$ cat src/rtl/pipe_pkg.sv
// Shared definitions for the IF/ID pipeline register.
//   NOP_INST : default instruction shown on idle or flushed lanes (addi x0,x0,0)
//   pipe_state_e : occupancy of the main/skid register pair
//   lane_lsb : bit offset of a lane inside a lane-packed bus (lane 0 in LSBs)
package pipe_pkg;

  localparam logic [31:0] NOP_INST = 32'h0000_0013;

  typedef enum logic [1:0] {
    ST_EMPTY = 2'd0,
    ST_FULL1 = 2'd1,
    ST_FULL2 = 2'd2
  } pipe_state_e;

  function automatic int unsigned lane_lsb(input int unsigned lane,
                                           input int unsigned xlen);
    return lane * xlen;
  endfunction

endpackage

$ cat src/rtl/sat_counter.sv
// Saturating up-counter used for performance monitoring.
//   clk   : rising-edge clock
//   rst_n : asynchronous active-low reset, clears the count
//   en    : increment request for this cycle
//   cnt   : current count; sticks at all-ones instead of wrapping
module sat_counter #(
  parameter int unsigned W = 16
) (
  input  logic         clk,
  input  logic         rst_n,
  input  logic         en,
  output logic [W-1:0] cnt
);

  always_ff @(posedge clk or negedge rst_n) begin
    if (!rst_n) begin
      cnt <= '0;
    end else if (en && (cnt != '1)) begin
      cnt <= cnt + 1'b1;
    end
  end

endmodule

$ cat src/rtl/if_id_pipe_reg.sv
// IF -> ID pipeline register carrying LANES fetch lanes per bundle.
// Valid/ready handshake on both sides; with SKID=1 a second (skid) entry
// lets in_ready be a register so ID stalls never reach fetch combinationally.
// Synchronous flush empties the stage and drops any same-cycle input.
//   clk, rst_n            : clock, asynchronous active-low reset
//   in_valid / in_ready   : IF-side handshake
//   in_lane_vld, in_pc, in_pc4, in_inst : incoming bundle, lane 0 in LSBs
//   flush                 : kill held and incoming bundles
//   out_valid / out_ready : ID-side handshake
//   out_lane_vld, out_pc, out_pc4, out_inst : held bundle (NOP/zero when idle)
//   perf_stall_cnt        : saturating count of out_valid & !out_ready cycles
//   perf_flush_cnt        : saturating count of flushes that killed something
module if_id_pipe_reg #(
  parameter int unsigned      XLEN     = 32,
  parameter int unsigned      LANES    = 1,
  parameter int unsigned      SKID     = 1,
  parameter logic [XLEN-1:0]  NOP_INST = XLEN'(pipe_pkg::NOP_INST),
  parameter int unsigned      PERF_W   = 16
) (
  input  logic                  clk,
  input  logic                  rst_n,
  input  logic                  in_valid,
  output logic                  in_ready,
  input  logic [LANES-1:0]      in_lane_vld,
  input  logic [LANES*XLEN-1:0] in_pc,
  input  logic [LANES*XLEN-1:0] in_pc4,
  input  logic [LANES*XLEN-1:0] in_inst,
  input  logic                  flush,
  output logic                  out_valid,
  input  logic                  out_ready,
  output logic [LANES-1:0]      out_lane_vld,
  output logic [LANES*XLEN-1:0] out_pc,
  output logic [LANES*XLEN-1:0] out_pc4,
  output logic [LANES*XLEN-1:0] out_inst,
  output logic [PERF_W-1:0]     perf_stall_cnt,
  output logic [PERF_W-1:0]     perf_flush_cnt
);

  import pipe_pkg::*;

  pipe_state_e           state;
  logic                  in_ready_q;
  logic                  in_xfer;
  logic                  out_xfer;

  logic [LANES-1:0]      m_lane, s_lane;
  logic [LANES*XLEN-1:0] m_pc,   s_pc;
  logic [LANES*XLEN-1:0] m_pc4,  s_pc4;
  logic [LANES*XLEN-1:0] m_inst, s_inst;

  assign out_valid = (state != ST_EMPTY);
  assign in_ready  = (SKID != 0) ? in_ready_q : (!out_valid || out_ready);
  assign in_xfer   = in_valid && in_ready;
  assign out_xfer  = out_valid && out_ready;

  always_ff @(posedge clk or negedge rst_n) begin
    if (!rst_n) begin
      state      <= ST_EMPTY;
      in_ready_q <= 1'b1;
      m_lane     <= '0;
      m_pc       <= '0;
      m_pc4      <= '0;
      m_inst     <= '0;
      s_lane     <= '0;
      s_pc       <= '0;
      s_pc4      <= '0;
      s_inst     <= '0;
    end else if (flush) begin
      // Payload is left stale; out_valid=0 masks it.
      state      <= ST_EMPTY;
      in_ready_q <= 1'b1;
    end else if (SKID != 0) begin
      unique case (state)
        ST_EMPTY: begin
          if (in_xfer) begin
            m_lane <= in_lane_vld;
            m_pc   <= in_pc;
            m_pc4  <= in_pc4;
            m_inst <= in_inst;
            state  <= ST_FULL1;
          end
        end
        ST_FULL1: begin
          if (in_xfer && out_xfer) begin
            m_lane <= in_lane_vld;
            m_pc   <= in_pc;
            m_pc4  <= in_pc4;
            m_inst <= in_inst;
          end else if (in_xfer) begin
            // ID stalled: park the new bundle and stop accepting next cycle.
            s_lane     <= in_lane_vld;
            s_pc       <= in_pc;
            s_pc4      <= in_pc4;
            s_inst     <= in_inst;
            state      <= ST_FULL2;
            in_ready_q <= 1'b0;
          end else if (out_xfer) begin
            state <= ST_EMPTY;
          end
        end
        ST_FULL2: begin
          if (out_xfer) begin
            m_lane     <= s_lane;
            m_pc       <= s_pc;
            m_pc4      <= s_pc4;
            m_inst     <= s_inst;
            state      <= ST_FULL1;
            in_ready_q <= 1'b1;
          end
        end
        default: begin
          state      <= ST_EMPTY;
          in_ready_q <= 1'b1;
        end
      endcase
    end else begin
      if (in_xfer) begin
        m_lane <= in_lane_vld;
        m_pc   <= in_pc;
        m_pc4  <= in_pc4;
        m_inst <= in_inst;
        state  <= ST_FULL1;
      end else if (out_xfer) begin
        state <= ST_EMPTY;
      end
    end
  end

  always_comb begin
    out_lane_vld = out_valid ? m_lane : '0;
    out_pc       = out_valid ? m_pc   : '0;
    out_pc4      = out_valid ? m_pc4  : '0;
    out_inst     = '0;
    for (int unsigned i = 0; i < LANES; i++) begin
      out_inst[lane_lsb(i, XLEN) +: XLEN] =
        out_valid ? m_inst[lane_lsb(i, XLEN) +: XLEN] : NOP_INST;
    end
  end

  logic stall_en;
  logic flush_en;

  assign stall_en = out_valid && !out_ready;
  // A non-empty stage means M (and possibly S) holds a live bundle.
  assign flush_en = flush && (out_valid || in_valid);

  sat_counter #(.W(PERF_W)) u_stall_cnt (
    .clk   (clk),
    .rst_n (rst_n),
    .en    (stall_en),
    .cnt   (perf_stall_cnt)
  );

  sat_counter #(.W(PERF_W)) u_flush_cnt (
    .clk   (clk),
    .rst_n (rst_n),
    .en    (flush_en),
    .cnt   (perf_flush_cnt)
  );

endmodule
$ cat config.mk
export PLATFORM = asap7
export DESIGN_NAME = if_id_pipe_reg
export DESIGN_NICKNAME = d
export VERILOG_FILES = /design/src/rtl/pipe_pkg.sv /design/src/rtl/sat_counter.sv /design/src/rtl/if_id_pipe_reg.sv
export SDC_FILE = /design/constraint.sdc
export NUM_CORES = 1
export LEC_CHECK = 0
export BUFFER_PORTS_ARGS = -buffer_cell BUFx2_ASAP7_75t_R
export CAP_MARGIN = 20
export CELL_PAD_IN_SITES_DETAIL_PLACEMENT = 1
export CELL_PAD_IN_SITES_GLOBAL_PLACEMENT = 1
export CORE_MARGIN = 1
export CORE_UTILIZATION = 46
export CORNER = TC
export DETAILED_ROUTE_END_ITERATION = 7
export PLACE_DENSITY = 0.83
export SLEW_MARGIN = 40
export SYNTH_ARGS = -nofsm -noshare
export SYNTH_HDL_FRONTEND = slang
export SYNTH_SLANG_ARGS = --single-unit
$ cat constraint.sdc
# times in ps, capacitances in fF
create_clock -name clk -period 330 [get_ports clk]
set_input_delay 16.5 -clock clk [delete_from_list [all_inputs] [get_ports clk]]
set_output_delay 16.5 -clock clk [all_outputs]
set_load 5 [all_outputs]
# ---- Word level (Yosys, flattened, before mapping)
# Index checks and enable logic that the tools add are counted.
# W data, S select, Z words.
dict set report word_totals {
  wordCells 77
  output_inout_bits 131
  inputBits 102
  memories 0
  ramBits 0
  reg_bits 229
  romBits 0
  latchBits 0
}
dict set report op_classes {
  bitwise 2
  div_mod_pow 0
  reduce_logical 16
  multipliers 0
  n_mux 32
  magnitude_cmp 0
  n_shift 0
  n_eq_ne 13
  addsub 2
}
# cell n
set op_table {}
lappend op_table {{$mux W32} 12}
lappend op_table {{$pmux W32 S3} 3}
lappend op_table {{$add A16 B1 Y16 const B} 2}
lappend op_table {{$ne A16 B16 Y1 const B} 2}
lappend op_table {{$mux W2} 6}
lappend op_table {{$ne A3 B3 Y1 const B} 4}
lappend op_table {{$reduce_and A4 Y1} 3}
lappend op_table {{$mux W1} 8}
lappend op_table {{$ne A2 B2 Y1 const B} 4}
lappend op_table {{$logic_and A1 B1 Y1} 7}
lappend op_table {{$pmux W1 S3} 2}
lappend op_table {{$pmux W2 S3} 1}
lappend op_table {{$reduce_and A5 Y1} 1}
lappend op_table {{$ne A4 B4 Y1 const B} 1}
lappend op_table {{$reduce_bool A3 Y1} 1}
lappend op_table {{$eq A2 B1 Y1 const B} 1}
lappend op_table {{$eq A2 B2 Y1 const B} 1}
lappend op_table {{$logic_not A2 Y1} 1}
lappend op_table {{$not A1 Y1} 2}
lappend op_table {{$reduce_bool A2 Y1} 1}
lappend op_table {{$logic_not A1 Y1} 1}
lappend op_table {{$logic_or A1 B1 Y1} 1}

# ---- Logic depth before layout (Yosys ltp)
# Gate-level depths: netlist of run 1.
dict set report depth {
  ltp_word 7
  depth_mapped 7
  ltp_nobuf 4
}

# ---- By module
# Synthesis of run 1 repeated with hierarchy kept, for this count alone.
dict set report unflattened {
  hier_cells 1370
  area_unflattened_um2 184.802
}
# mod cells_each instances seq_area_each_um2 area_per_inst_um2
set modules_own_cells {}
lappend modules_own_cells {if_id_pipe_reg 1210 1 74.679 160.642}
lappend modules_own_cells {{sat_counter (u_flush_cnt)} 79 1 6.065 12.101}
lappend modules_own_cells {{sat_counter (u_stall_cnt)} 81 1 6.065 12.058}

# ---- Worst setup path after synthesis of run 1
# No wires, ideal clock.
dict set report synth_path {
  path_kind {register -> register}
  start {reg state[0]}
  end {reg m_pc4[10]}
  arrival_time_ps 266.6
  required_time_ps 311.2
  period_less_slack_ps 285.4
  path_buffers 2
  stages_incl_launch_ff 7
  slack_ps 44.6
  setup_ps 18.8
  path_cell_list {DFFASRHQNx1 > NOR2x1 > OR4x1 > AOI21x1 > BUFx6f > BUFx4f > OA21x2}
}
dict set report synth_between {
  elab_chain_cells 5
  word_cells_on_any_way 12
  classes_between {5 x eq/ne; 1 x mux; 6 x reduce/logical}
}
# item line
set synth_lines {}
lappend synth_lines {{from (decl)} if_id_pipe_reg.sv:41} ;# pipe_state_e state;
lappend synth_lines {{from (signal assigned)} if_id_pipe_reg.sv:58} ;# state <= ST_EMPTY;
lappend synth_lines {{from (signal assigned)} if_id_pipe_reg.sv:70} ;# state <= ST_EMPTY;
lappend synth_lines {{from (signal assigned)} if_id_pipe_reg.sv:80} ;# state <= ST_FULL1;
lappend synth_lines {{$reduce_bool A2 Y1} if_id_pipe_reg.sv:51} ;# assign out_valid = (state != ST_EMPTY);
lappend synth_lines {{$logic_and A1 B1 Y1} if_id_pipe_reg.sv:54} ;# assign out_xfer = out_valid && out_ready;
lappend synth_lines {{$logic_and A1 B1 Y1} if_id_pipe_reg.sv:84} ;# if (in_xfer && out_xfer) begin
lappend synth_lines {{$ne A2 B2 Y1 (no source line)} n/a}
lappend synth_lines {{$reduce_and A5 Y1 (no source line)} n/a}
lappend synth_lines {{to (signal assigned)} if_id_pipe_reg.sv:78} ;# m_pc4 <= in_pc4;
lappend synth_lines {{to (signal assigned)} if_id_pipe_reg.sv:87} ;# m_pc4 <= in_pc4;
lappend synth_lines {{to (signal assigned)} if_id_pipe_reg.sv:105} ;# m_pc4 <= s_pc4;
lappend synth_lines {{to (decl)} if_id_pipe_reg.sv:48} ;# logic [LANES*XLEN-1:0] m_pc4, s_pc4;
# Parallel ways exist; a longest one is shown, timed or not.
# A chain may end at the register's enable or synchronous reset.

# ---- Worst setup path after layout of run 1
dict set report layout_path {
  start {reg state[0]}
  end {out out_pc4[29]}
}
dict set report layout_between {
  elab_chain_cells 2
}
# item line
set layout_lines {}
lappend layout_lines {{$reduce_bool A2 Y1} if_id_pipe_reg.sv:51}
lappend layout_lines {{$mux W32} if_id_pipe_reg.sv:132} ;# out_pc4 = out_valid ? m_pc4 : '0;
lappend layout_lines {{to (decl)} if_id_pipe_reg.sv:33} ;# output logic [LANES*XLEN-1:0] out_pc4,
# Every way passes these cells.

==> metrics.log, run 1 <==
INFO  metric outcome = finished, violations left
INFO  metric violated_checks = setup timing
INFO  metric dominant_combinational_cell_family_by_area_after_synthesis = compound AO/OA/AOI/OAI gates
INFO  metric slew_at_the_pin_with_the_worst_max_slew_slack = 156 ps
INFO  metric post_layout_nonfiller_instances = 2381
INFO  metric top_signal_layer_used = M5
INFO  metric die_height = 22.1 microns
INFO  metric design.portCount = 233
INFO  metric synthToLayoutAreaGrowth = 39.2%
INFO  metric power.combinational.fraction = 37.7%
INFO  metric post-synth-top-area-fraction = 46.8%
INFO  metric grt.total_usage = 13.8%
INFO  metric globalplace.congestion = 0.568
INFO  metric most_repeated_cell_in_the_gate_level_netlist_after_synthesis = INVx1_ASAP7_75t_R
INFO  metric post-route-util = 64.6%
INFO  metric io_buffer_count = 232
INFO  metric unrepaired_setup_endpoints_after_global_routing = true
INFO  metric ff2ff_setup_slack = roughly 1.5 ps
INFO  metric drv.max_cap_violation_count = 0
INFO  metric clock_sink_count = 229
INFO  metric yosys-top-cells-count = 235 x INVx1_ASAP7_75t_R, 229 x DFFASRHQNx1_ASAP7_75t_R, 199 x AO21x1_ASAP7_75t_R
INFO  metric fmaxAchievable = 3010 MHz
INFO  metric synth_area_leader_cell = DFFASRHQNx1_ASAP7_75t_R
INFO  metric dr_wl_m4 = 603 microns
INFO  metric worst_ep_arrival_time = 316 ps
INFO  metric vias = between 15000 and 20000
INFO  metric chipWidth = 22.1 microns
INFO  metric switching_share = 33.0%
INFO  metric post_synth_instance_area = 186 sq um
INFO  metric power_leakage = 0.201 uW
INFO  metric layout.nets = 2316
INFO  metric clk_root_buffer_cell = BUFx4_ASAP7_75t_R
INFO  metric detail_route.wirelength = 5870 microns
INFO  metric pwr_density_cell = 12100 nW/um^2
INFO  metric synth_cell_type_count = 26
INFO  metric globalRoute.totalOverflow = 0
INFO  metric post_drt_wl_per_cell = 2.47 microns
INFO  metric fp.coreArea = 400 sq um
INFO  metric synth_area_leaders = DFFASRHQNx1_ASAP7_75t_R 47%, AO21x1_ASAP7_75t_R 9.4%, AO221x1_ASAP7_75t_R 7.6%
INFO  metric worst_path_max_delay_cell = DFFASRHQNx1_ASAP7_75t_R
INFO  metric power.clock.fraction = a little under a quarter
INFO  metric grt_start_max_net_pins = 104
INFO  metric cts_made_buffers = 28
INFO  metric hold_viol_final = 0
INFO  metric vdd_drop_max = 3520 uV
INFO  metric post-dp-hpwl = 3060 microns
INFO  metric synth-seq-cells = 229
INFO  metric compound_gate_portion_of_the_synthesized_area = 23.7%
INFO  metric crit_path_max_fanout = 10
INFO  metric synth_warnings = 1
INFO  metric synthSimpleGateAreaFrac = between 15 and 20%
INFO  metric clkSlewWorstSetupHoldPaths = 18 ps
INFO  metric slowest_delay = 62 ps
INFO  metric clock_tree_from_tritoncts = built
INFO  metric yosys_most_used_dff = DFFASRHQNx1_ASAP7_75t_R
INFO  metric final.min_clock_period = 333 ps
INFO  metric endpoint_kind = output port
INFO  metric dpl.cell_count = 1909
INFO  metric final.hold.worst_slack = ~5.4 ps
INFO  metric drt_first_pass_iters = 4
INFO  metric detail_route.iter0.violations = 437
INFO  metric detailedPlace.worstSlack = 25.8 ps
INFO  metric floorplan.die_area = 488 sq um
INFO  metric num_rows = 74
INFO  metric m3WireLength = ~3200 microns
INFO  metric rr_startpoint = state[1]
INFO  metric avgSynthCellArea = approximately 0.13 sq um
INFO  metric critical_path.most_common_cell = BUFx3_ASAP7_75t_R
INFO  metric initial_core_util = between 40 and 50%
INFO  metric drv_slew = 0
INFO  metric finish.instance_area = around 260 sq um
INFO  metric final_antenna_net_count = 0
INFO  metric cp-start-kind = flip-flop
INFO  metric synthAdderAreaFrac = 0%
INFO  metric min_setup_slack_post_route = -2.54 ps
INFO  metric hold_path_class = input port to flip-flop
INFO  metric post_synth_xor_area_fraction = around 1.3%
INFO  metric placed_cell_areas = around 210 sq um
INFO  metric via_density = 6.99
INFO  metric global_route_wire_length_before_repair = ~8700 microns
INFO  metric worstHoldPathCells = 6
INFO  metric routedLengthm2 = roughly 1900 microns
INFO  metric sw_power = 1030 uW
INFO  metric internal_power = 2090 uW
INFO  metric timing.rr.end = m_pc4[29]
INFO  metric worst_clock_skew = roughly 7.3 ps
INFO  metric cp_class = flip-flop to output port
INFO  metric worstRegToRegCells = 7
INFO  metric drc_errors = 0
INFO  metric p_seq_share = between 30 and 40%
INFO  metric finalCritPeriodShare = 101%
INFO  metric postSynthCellCount = 1385
INFO  metric worst_ep_required_time = 314 ps
INFO  metric layout-drive-gt1-share = 43.1%
INFO  metric hold-path-endpoint = s_pc4[16]
INFO  metric setup_failing_eps_final = 12
INFO  metric max-slew-margin-rel = 51.3%
INFO  metric seq_area_frac_synth = 46.8%
INFO  metric insertion_delay = 103 ps
INFO  metric antenna-diode-count = 0
INFO  metric grt_pass1_vias = 16100
INFO  metric asyncSetResetFlopFracSynth = 100%
INFO  metric ctsLongestPathBuffers = 3
INFO  metric worstHoldStart = in_pc4[16]
INFO  metric clock_tree.htree_level_count = 1
INFO  metric worstPathCellList = BUFx3, NAND2x2, BUFx12f, BUFx6f, AND2x2, BUFx3
## layer usage
metal	vias up	global-route usage [%]
M1	6048	-
M2	9198	29.2
M3	1214	32.1
M4	192	2.67
M5	0	2.90
M6	0	0
M7	-	0
## worst max-delay path, delay by kind of cell, from the launching register on
kind,cells,cell delay [ps]
buffers and inverters,4,101
flip-flops,1,62
AND/OR/NAND/NOR,2,42
## kinds of logic after synthesis
family	count (synthesis)
compound gates	416
simple gates	368
buf+inv	356
flops	229
xor+xnor	15
other cells	1
## flip-flops by register name (all words and copies together), names as in the netlist
name,count
in_ready,1
m_inst,32
m_lane,1
m_pc,32
m_pc4,32
s_inst,32
s_lane,1
s_pc,32
s_pc4,32
state,2
u_flush_cnt.cnt,16
u_stall_cnt.cnt,16
## power groups by stage
| stage | registers (uW) | logic [uW] | clock network, uW |
|---|---|---|---|
| 2_1_floorplan | 1200 | 719 | 0 |
| 3_3_place_gp | 1210 | 885 | 0 |
| 3_5_place_dp | 1220 | 899 | 0 |
| 4_1_cts | 1200 | 1110 | 735 |
| 5_1_grt | 1220 | 1230 | 769 |
| 6_report | 1210 | 1180 | 738 |
## layout by cell type (no fill, tap or decap), types with 40 or more instances in the layout
cell                     netlist  routed
OA21x2_ASAP7_75t_R           105     105
TIEHIx1_ASAP7_75t_R            1     229
BUFx8_ASAP7_75t_R              0      40
BUFx6f_ASAP7_75t_R             1      67
OR3x1_ASAP7_75t_R            109     109
AO221x1_ASAP7_75t_R           97      97
AO21x1_ASAP7_75t_R           199     199
DFFASRHQNx1_ASAP7_75t_R      229     229
INVx1_ASAP7_75t_R            235     234
BUFx2_ASAP7_75t_R            106     583
AND2x2_ASAP7_75t_R            97      71
NOR2x1_ASAP7_75t_R           110     110
## what timing repair did
item / CTS / global route
hold endpoints to repair: 352 / 23
pin swaps: 2 / 0
endpoints found under the setup margin: 98 / 125
setup buffers: 5 / 0
gates cloned: 2 / 3
hold buffers: 394 / 18
## cell type report
| class | instances | area (sq um) |
|---|---|---|
| timing repair buffer | 691 | 58.3 |
| inverter | 236 | 10.4 |
| tie | 229 | 10.0 |
| sequential | 229 | 86.8 |
| tap | 148 | 4.32 |
| fill | 3126 | 142 |
| multi-input combinational | 799 | 80.9 |
| clock buffer | 49 | 7.67 |
## how the worst max path moves through the flow
stage	end	slack [ps]	startpoint	cells past startpoint
floorplan	m_pc4[10]	45	state[0]	6
global placement	m_pc4[19]	30	state[0]	6
detailed placement	m_pc4[7]	26	state[0]	6
CTS	out_inst[2]	-4	state[0]	5
global route	out_pc4[29]	-19	state[0]	6
finish	out_pc4[29]	-3	state[0]	6
## through the flow
step / total power [uW] / TNS (ps)
floorplan: 1920 / 0
detailed placement: 2120 / 0
global placement: 2100 / 0
global route: 3220 / -1086
CTS: 3040 / -126
finish: 3130 / -16.3
(Power assumes the default switching activity.)
==> inputs of run 2 (changes only) <==
--- a/config.mk
+++ b/config.mk
@@ -13,8 +13,11 @@
 export CORE_UTILIZATION = 46
 export CORNER = TC
 export DETAILED_ROUTE_END_ITERATION = 7
+export GPL_TIMING_DRIVEN = 1
 export PLACE_DENSITY = 0.83
 export SLEW_MARGIN = 40
 export SYNTH_ARGS = -nofsm -noshare
 export SYNTH_HDL_FRONTEND = slang
+export SYNTH_HIERARCHICAL = 1
+export SYNTH_MINIMUM_KEEP_SIZE = 0
 export SYNTH_SLANG_ARGS = --single-unit
==> metrics.log, run 2 <==
INFO  metric outcome = finished, violations left
INFO  metric violated_checks = setup timing
INFO  metric total_power = 3000 uW (-3.9%)
INFO  metric insertion_delay = 105 ps (+3 ps)
INFO  metric design.portCount = 233 (unchanged)
INFO  metric final_antenna_net_count = 0 (unchanged)
INFO  metric post_drt_wl_per_cell = 2.67 microns (+8.1%)
INFO  metric post_synth_instance_area = 185 sq um (-0.44%)
INFO  metric via_density = 7.23 (+3.4%)
INFO  metric clock_sink_count = 229 (unchanged)
INFO  metric synth_area_leaders = DFFASRHQNx1_ASAP7_75t_R 47%, AO21x1_ASAP7_75t_R 9.4%, AO221x1_ASAP7_75t_R 7.7%
INFO  metric grt_start_max_net_pins = 100 (-3.8%)
INFO  metric synthToLayoutAreaGrowth = 37.8%
INFO  metric antenna-diode-count = 0 (unchanged)
INFO  metric yosys_most_used_dff = DFFASRHQNx1_ASAP7_75t_R
INFO  metric initial_core_util = 46.9% (+0.56 points)
INFO  metric post-synth-top-area-fraction = 47.0% (+0.21 points)
INFO  metric globalplace.congestion = 0.549 (-3.4%)
INFO  metric fp.coreArea = 394 sq um (-1.6%)
INFO  metric postSynthCellCount = 1370 (-1.1%)
INFO  metric layout-drive-gt1-share = 44.5% (+1.4 points)
INFO  metric clk_root_buffer_cell = BUFx4_ASAP7_75t_R
INFO  metric detail_route.iter0.violations = 454 (+3.9%)
INFO  metric worstRegToRegCells = 7 (unchanged)
INFO  metric pwr_density_cell = 11800 nW/um^2 (-2.5%)
INFO  metric die_height = 22.0 microns (-0.20%)
INFO  metric endpoint_kind = output port
INFO  metric hold_path_class = input port to flip-flop
INFO  metric worst_clock_skew = 9.24 ps (+1.94 ps)
INFO  metric clkSlewWorstSetupHoldPaths = 17 ps (about the same)
INFO  metric detail_route.wirelength = 6430 microns (+9.4%)
INFO  metric timing.rr.end = m_pc[9]
INFO  metric power_leakage = 0.186 uW (-7.6%)
INFO  metric slew_at_the_pin_with_the_worst_max_slew_slack = 226 ps (+70.1 ps)
INFO  metric num_rows = 73 (-1.4%)
INFO  metric worstHoldPathCells = 6 (unchanged)
INFO  metric hold_viol_final = 0 (unchanged)
INFO  metric fillers = 3186 (+1.9%)
INFO  metric synth_area_leader_cell = DFFASRHQNx1_ASAP7_75t_R
INFO  metric mostFrequentLayoutCells = 669 x BUFx2_ASAP7_75t_R, 231 x INVx1_ASAP7_75t_R, 229 x DFFASRHQNx1_ASAP7_75t_R, 229 x TIEHIx1_ASAP7_75t_R, 199 x AO21x1_ASAP7_75t_R
INFO  metric min_setup_slack_post_route = -10.7 ps (-8.15 ps)
INFO  metric cp-start-kind = flip-flop
INFO  metric drv_slew = 0 (unchanged)
INFO  metric vias = 17400 (+4.7%)
INFO  metric rr_startpoint = state[0]
INFO  metric vdd_drop_max = 4510 uV (+28%)
INFO  metric fmaxAchievable = 2940 MHz (-2.4%)
INFO  metric worst_ep_arrival_time = 324 ps (+8 ps)
INFO  metric clock_tree_from_tritoncts = built
INFO  metric post-dp-hpwl = 2960 microns (-3.2%)
INFO  metric drt_first_pass_iters = 4 (unchanged)
INFO  metric ctsLongestPathBuffers = 3 (unchanged)
INFO  metric globalRoute.totalOverflow = 0 (unchanged)
INFO  metric max-slew-margin-rel = 29.4% (-22 points)
INFO  metric placed_cell_areas = 211 sq um (-0.68%)
INFO  metric chipWidth = 22.0 microns (-0.20%)
INFO  metric finish.instance_area = 255 sq um (-1.5%)
INFO  metric clock_tree.htree_level_count = 1 (unchanged)
INFO  metric drc_errors = 0 (unchanged)
INFO  metric cts_made_buffers = 30 (+7.1%)
INFO  metric final.min_clock_period = 341 ps (+8.15 ps)
INFO  metric unrepaired_setup_endpoints_after_global_routing = true
INFO  metric asyncSetResetFlopFracSynth = 100% (unchanged)
INFO  metric grt_pass1_vias = 16100 (+0.21%)
INFO  metric setup_failing_eps_final = 79 (+67)
INFO  metric crit_path_max_fanout = 41 (+31)
INFO  metric synth_warnings = 34 (+33)
INFO  metric cp_class = flip-flop to output port
INFO  metric yosys-top-cells-count = 233 x INVx1_ASAP7_75t_R, 229 x DFFASRHQNx1_ASAP7_75t_R, 199 x AO21x1_ASAP7_75t_R
INFO  metric global_route_wire_length_before_repair = 9070 microns (+4.3%)
INFO  metric layout.nets = 2343 (+1.2%)
INFO  metric grt.total_usage = 14.5% (+0.68 points)
INFO  metric drv.max_cap_violation_count = 0 (unchanged)
INFO  metric seq_area_frac_synth = 47.0% (+0.21 points)
INFO  metric synth-seq-cells = 229 (unchanged)
INFO  metric worst_ep_required_time = 314 ps (about the same)
INFO  metric worstHoldStart = in_pc4[7]
INFO  metric floorplan.die_area = 486 sq um (-0.40%)
INFO  metric hold-path-endpoint = s_pc4[7]
INFO  metric avgSynthCellArea = 0.135 sq um (+0.65%)
INFO  metric synth_cell_type_count = 30 (+15%)
INFO  metric finalCritPeriodShare = 103% (+2.5 points)
INFO  metric mostFrequentLayoutCell = BUFx2_ASAP7_75t_R
INFO  metric ff2ff_setup_slack = -7 ps (-8 ps)
INFO  metric io_buffer_count = 232 (unchanged)
INFO  metric most_repeated_cell_in_the_gate_level_netlist_after_synthesis = INVx1_ASAP7_75t_R
==> run 2: changes by cell type in the layout (fill, tap and decap cells not counted), moves of 6 or more <==
cell	change
BUFx2_ASAP7_75t_R	+86
BUFx6f_ASAP7_75t_R	-57
AND2x2_ASAP7_75t_R	+27
AND2x4_ASAP7_75t_R	-25
BUFx3_ASAP7_75t_R	+22
BUFx4f_ASAP7_75t_R	-8
AND3x1_ASAP7_75t_R	-6
AND4x1_ASAP7_75t_R	-6
NOR2x1_ASAP7_75t_R	-6
XNOR2x1_ASAP7_75t_R	+6
==> run 2: what timing repair did <==
item / in CTS / in global routing
endpoints found under the setup margin: 98 / 168
endpoints found under the hold margin: 357 / 45
pin swaps: 0 / 2
setup buffers: 1 / 1
gates cloned: 0 / 0
hold buffers: 390 / 75
==> run 2: stage by stage <==
step	utilization [%]	setup WS [ps]	instances	hold slack (ps)	setup TNS [ps]
after floorplan	-	-19.2	1596	-10.2	-182
after global placement	53.5	18.2	1888	36.7	0
after detailed placement	53.5	15.1	1888	30.7	0
after CTS	62.9	1.19	2333	-36.1	0
after global routing	64.7	-26.2	2409	-2.75	-1277
final	64.7	-10.7	2409	4.99	-320
==> run 2: cell families after synthesis <==
| kind of cell | synth area share (%) |
|---|---|
| compound gates | 23.8 |
| xor+xnor | 1.44 |
| buf+inv | 10.4 |
| flops | 47.0 |
| other cells | 0.0710 |
| simple gates | 17.3 |
==> run 2: worst max path at each step <==
stage	start	end	slack [ps]	cells after the start
finish	state[1]	out_inst[7]	-11	4
global route	state[1]	out_inst[7]	-26	4
CTS	state[0]	out_pc[8]	1	4
detailed placement	state[0]	m_inst[19]	15	6
global placement	state[0]	m_pc[11]	18	6
floorplan	state[0]	u_flush_cnt/cnt[10]	-19	10
==> run 2: routing by layer <==
| metal | up-vias | global-route usage [%] | wire length, microns |
|---|---|---|---|
| M4 | 237 | 3.30 | 772 |
| M3 | 1631 | 32.3 | 3440 |
| M1 | 6063 | - | - |
| M6 | 2 | 0 | 1 |
| M7 | - | 0 | 2 |
| M5 | 2 | 3.85 | 243 |
| M2 | 9493 | 31.1 | 1970 |
==> run 2: cell type report <==
class	instances	area, sq um	area share [%]
flip-flops and latches	229	86.8	34.1
multi-input cells	786	78.7	30.9
repair buffers	730	56.3	22.1
inverters	235	10.4	4.08
tie cells	229	10.0	3.93
clock buffers	53	8.12	3.19
well taps	146	4.26	1.67
clock inverters	1	0.0729	0.0286
==> run 2: report_power, final <==
part	internal, uW	switching, uW
sequential	1040	153
clock	460	314
combinational	490	550
total	1990	1020
==> run 2: critical path, cell delays in order (launching register included) <==
cell,delay [ps]
DFFASRHQNx1_ASAP7_75t_R,72
NAND2x2_ASAP7_75t_R,35
BUFx12f_ASAP7_75t_R,28
AND2x2_ASAP7_75t_R,34
BUFx2_ASAP7_75t_R,28
==> inputs of run 3 (changes only) <==
--- a/config.mk
+++ b/config.mk
@@ -5,6 +5,7 @@
 export SDC_FILE = /design/constraint.sdc
 export NUM_CORES = 1
 export LEC_CHECK = 0
+export ABC_AREA = 1
 export BUFFER_PORTS_ARGS = -buffer_cell BUFx2_ASAP7_75t_R
 export CAP_MARGIN = 20
 export CELL_PAD_IN_SITES_DETAIL_PLACEMENT = 1
@@ -14,7 +15,7 @@
 export CORNER = TC
 export DETAILED_ROUTE_END_ITERATION = 7
 export GPL_TIMING_DRIVEN = 1
-export PLACE_DENSITY = 0.83
+export PLACE_DENSITY = 0.82
 export SLEW_MARGIN = 40
 export SYNTH_ARGS = -nofsm -noshare
 export SYNTH_HDL_FRONTEND = slang
==> metrics.log, run 3 <==
INFO  metric synth-seq-cells = 229 (unchanged)
INFO  metric seq_area_frac_synth = 45.4% (-1.6 points)
INFO  metric drv_slew = 23 (+23)
INFO  metric post_synth_xor_area_fraction = 1.85% (+0.41 points)
INFO  metric m3WireLength = 3310 microns (-3.8%)
INFO  metric pwr_density_cell = 18300 nW/um^2 (+55%)
INFO  metric endpoint_kind = flip-flop
INFO  metric initial_core_util = 46.5% (-0.44 points)
INFO  metric post-synth-top-area-fraction = 45.4% (-1.6 points)
INFO  metric clkSlewWorstSetupHoldPaths = 17 ps (about the same)
INFO  metric cp-start-kind = flip-flop
INFO  metric cp_class = flip-flop to flip-flop
INFO  metric avgSynthCellArea = 0.142 sq um (+5.1%)
INFO  metric worst_ep_required_time = 425 ps (+112 ps)
INFO  metric fmaxAchievable = 2470 MHz (-16%)
INFO  metric layout.nets = 2382 (+1.7%)
INFO  metric routedLengthm2 = 2010 microns (+2.1%)
INFO  metric grt_start_max_net_pins = 98 (-2.0%)
INFO  metric critical_path.most_common_cell = OAI21x1_ASAP7_75t_R
INFO  metric post-dp-hpwl = 3070 microns (+3.6%)
INFO  metric antenna-diode-count = 0 (unchanged)
INFO  metric drc_errors = 0 (unchanged)
INFO  metric post_drt_wl_per_cell = 2.52 microns (-5.5%)
INFO  metric worst_ep_arrival_time = 500 ps (+176 ps)
INFO  metric insertion_delay = 104 ps (about the same)
INFO  metric synthSimpleGateAreaFrac = 20.0% (+2.7 points)
INFO  metric dominant_combinational_cell_family_by_area_after_synthesis = compound AO/OA/AOI/OAI gates
INFO  metric num_rows = 75 (+2.7%)
INFO  metric synthAdderAreaFrac = 0% (unchanged)
INFO  metric hold_path_class = input port to flip-flop
INFO  metric m2_track_demand_over_resource_in_global_routing = 28.7% (-2.4 points)
INFO  metric mostFrequentLayoutCells = 697 x BUFx2_ASAP7_75t_R, 310 x OAI21x1_ASAP7_75t_R, 229 x DFFASRHQNx1_ASAP7_75t_R, 229 x TIEHIx1_ASAP7_75t_R, 145 x NOR2x1_ASAP7_75t_R
INFO  metric postSynthCellCount = 1348 (-1.6%)
INFO  metric hold_viol_final = 0 (unchanged)
INFO  metric vdd_drop_max = 8480 uV (+88%)
INFO  metric layout-drive-gt1-share = 42.2% (-2.2 points)
INFO  metric asyncSetResetFlopFracSynth = 100% (unchanged)
INFO  metric slew_at_the_pin_with_the_worst_max_slew_slack = 363 ps (+137 ps)
INFO  metric drt_first_pass_iters = 4 (unchanged)
INFO  metric detail_route.wirelength = 6170 microns (-4.0%)
INFO  metric fin_setup_tns = -2861 ps (-2540 ps)
INFO  metric grt_pass1_vias = 15400 (-4.3%)
INFO  metric fillers = 3255 (+2.2%)
INFO  metric post_layout_nonfiller_instances = 2448 (+1.6%)
INFO  metric post-route-util = 64.6% (about the same)
INFO  metric globalRoute.totalOverflow = 0 (unchanged)
INFO  metric use_m3 = 28.2% (-4.1 points)
INFO  metric grt.total_usage = 13.0% (-1.6 points)
INFO  metric vias = 16500 (-5.1%)
INFO  metric setup_failing_eps_final = 85 (+7.6%)
INFO  metric finalCritPeriodShare = 123% (+20 points)
INFO  metric outcome = finished, violations left
INFO  metric total_power = 4870 uW (+62%)
INFO  metric clock_sink_count = 229 (unchanged)
INFO  metric cts_made_buffers = 29 (-3.3%)
INFO  metric dr_wl_m4 = 661 microns (-14%)
INFO  metric max-slew-margin-rel = -13.5% (-43 points)
INFO  metric final.min_clock_period = 405 ps (+64.6 ps)
INFO  metric clk_root_buffer_cell = BUFx4_ASAP7_75t_R
INFO  metric min_setup_slack_post_route = -75.3 ps (-64.6 ps)
INFO  metric slowest_delay = 69 ps (-4 ps)
INFO  metric worstPathCellList = BUFx3, BUFx3, NAND2x1, AOI21x1, OAI21x1, BUFx24, OAI21x1, OAI21x1
INFO  metric clock_tree_from_tritoncts = built
INFO  metric via_density = 6.76 (-6.6%)
INFO  metric most_repeated_cell_in_the_gate_level_netlist_after_synthesis = OAI21x1_ASAP7_75t_R
INFO  metric unrepaired_setup_endpoints_after_global_routing = true
INFO  metric grt_most_used_layer = M2
INFO  metric ctsLongestPathBuffers = 3 (unchanged)
INFO  metric yosys_most_used_dff = DFFASRHQNx1_ASAP7_75t_R
INFO  metric violated_checks = slew limit, setup timing
INFO  metric dpl.cell_count = 1908 (+1.1%)
INFO  metric global_route_wire_length_before_repair = 8430 microns (-7.0%)
INFO  metric clock_tree.htree_level_count = 1 (unchanged)
INFO  metric mostFrequentLayoutCell = BUFx2_ASAP7_75t_R
INFO  metric io_buffer_count = 232 (unchanged)
INFO  metric design.portCount = 233 (unchanged)
INFO  metric drv.max_cap_violation_count = 0 (unchanged)
INFO  metric synth_area_leader_cell = DFFASRHQNx1_ASAP7_75t_R
INFO  metric synth_warnings = 34 (unchanged)
INFO  metric compound_gate_portion_of_the_synthesized_area = 24.9% (+1.1 points)
INFO  metric synth_cell_type_count = 30 (unchanged)
INFO  metric final_antenna_net_count = 0 (unchanged)
INFO  metric synthToLayoutAreaGrowth = 39.1%
INFO  metric ff2ff_setup_slack = -75 ps (-68 ps)
INFO  metric yosys-top-cells-count = 310 x OAI21x1_ASAP7_75t_R, 229 x DFFASRHQNx1_ASAP7_75t_R, 145 x NOR2x1_ASAP7_75t_R
INFO  metric grt_util_m4 = 3.52% (+0.22 points)
INFO  metric globalplace.congestion = 0.544 (-0.84%)
INFO  metric post_synth_instance_area = 191 sq um (+3.4%)
INFO  metric die_height = 22.4 microns (+1.5%)
INFO  metric power_leakage = 0.201 uW (+7.8%)
INFO  metric floorplan.die_area = 501 sq um (+3.1%)
INFO  metric worst_path_max_delay_cell = DFFASRHQNx1_ASAP7_75t_R
INFO  metric detail_route.iter0.violations = 234 (-48%)
INFO  metric chipWidth = 22.4 microns (+1.5%)
INFO  metric worst_clock_skew = 8.66 ps (-0.579 ps)
INFO  metric critical_path.top_delay_family = compound AO/OA/AOI/OAI gates
INFO  metric crit_path_max_fanout = 97 (+140%)
INFO  metric synth_area_leaders = DFFASRHQNx1_ASAP7_75t_R 45%, OAI21x1_ASAP7_75t_R 19%, NOR2x1_ASAP7_75t_R 6.6%
INFO  metric worstPathBufferInverterCount = 3 (+1)
INFO  metric fp.coreArea = 411 sq um (+4.4%)
[run 3: metrics by stage]
stage	hold slack [ps]	instance area [sq um]	setup WS (ps)
2_1_floorplan	-10.2	201	3.14
3_3_place_gp	32.9	220	18.4
3_5_place_dp	31.4	220	10.8
4_1_cts	-38.0	257	0.530
5_1_grt	0.207	266	-51.2
6_report	5.92	266	-75.3
[run 3: final timing paths]
check                                  from         end  depth (start not counted)
worst max-delay path               state[0]  m_inst[25]                          8
max in group asynchronous             rst_n    in_ready                          6
worst max register to register     state[0]  m_inst[25]                          8
worst min register to register     s_pc4[1]    s_pc4[1]                          1
min in group asynchronous             rst_n    m_pc[10]                          6
worst min-delay path            in_inst[20]  s_inst[20]                          7
[run 3: cell families (layout without fill, tap and decap cells)]
kind of cell,Yosys count,count (layout)
flip-flops,229,229
buffers and inverters,244,968
AO/OA/AOI/OAI,431,431
XOR/XNOR,22,22
other,3,229
AND/OR/NAND/NOR,419,419
[run 3: cell type report]
class	count	area [sq um]	area share (%)
Tap cell	150	4.37	1.65
Tie cell	229	10.0	3.77
Multi-Input combinational cell	872	89.8	33.8
Timing Repair Buffer	765	60.3	22.7
Clock buffer	48	7.32	2.75
Clock inverter	1	0.0729	0.0274
Sequential cell	229	86.8	32.7
Inverter	154	7.01	2.64
[run 3: what timing repair did]
action,CTS,global route
hold buffers,394,81
gates cloned,0,3
endpoints found under the hold margin,428,73
setup endpoints to repair,98,142
pin swaps,1,4
setup buffers,4,10
[run 3: worst reg2reg max path: cells and delay by family (launching register included)]
kind | cells | stage delay (ps)
buffers and inverters | 3 | 89
and+or+nand+nor | 1 | 11
DFF | 1 | 69
AOI/OAI and AO/OA | 4 | 231
[run 3: per-layer routing]
layer / up-vias / share of wire (%)
M7: - / 0
M6: 0 / 0
M5: 0 / 3.1
M4: 192 / 11
M3: 1238 / 54
M2: 9214 / 33
M1: 5902 / -
[run 3: report_power, final]
group | internal (uW) | switching [uW]
combinational | 969 | 1550
sequential | 1350 | 269
clock | 414 | 312
total | 2740 | 2130
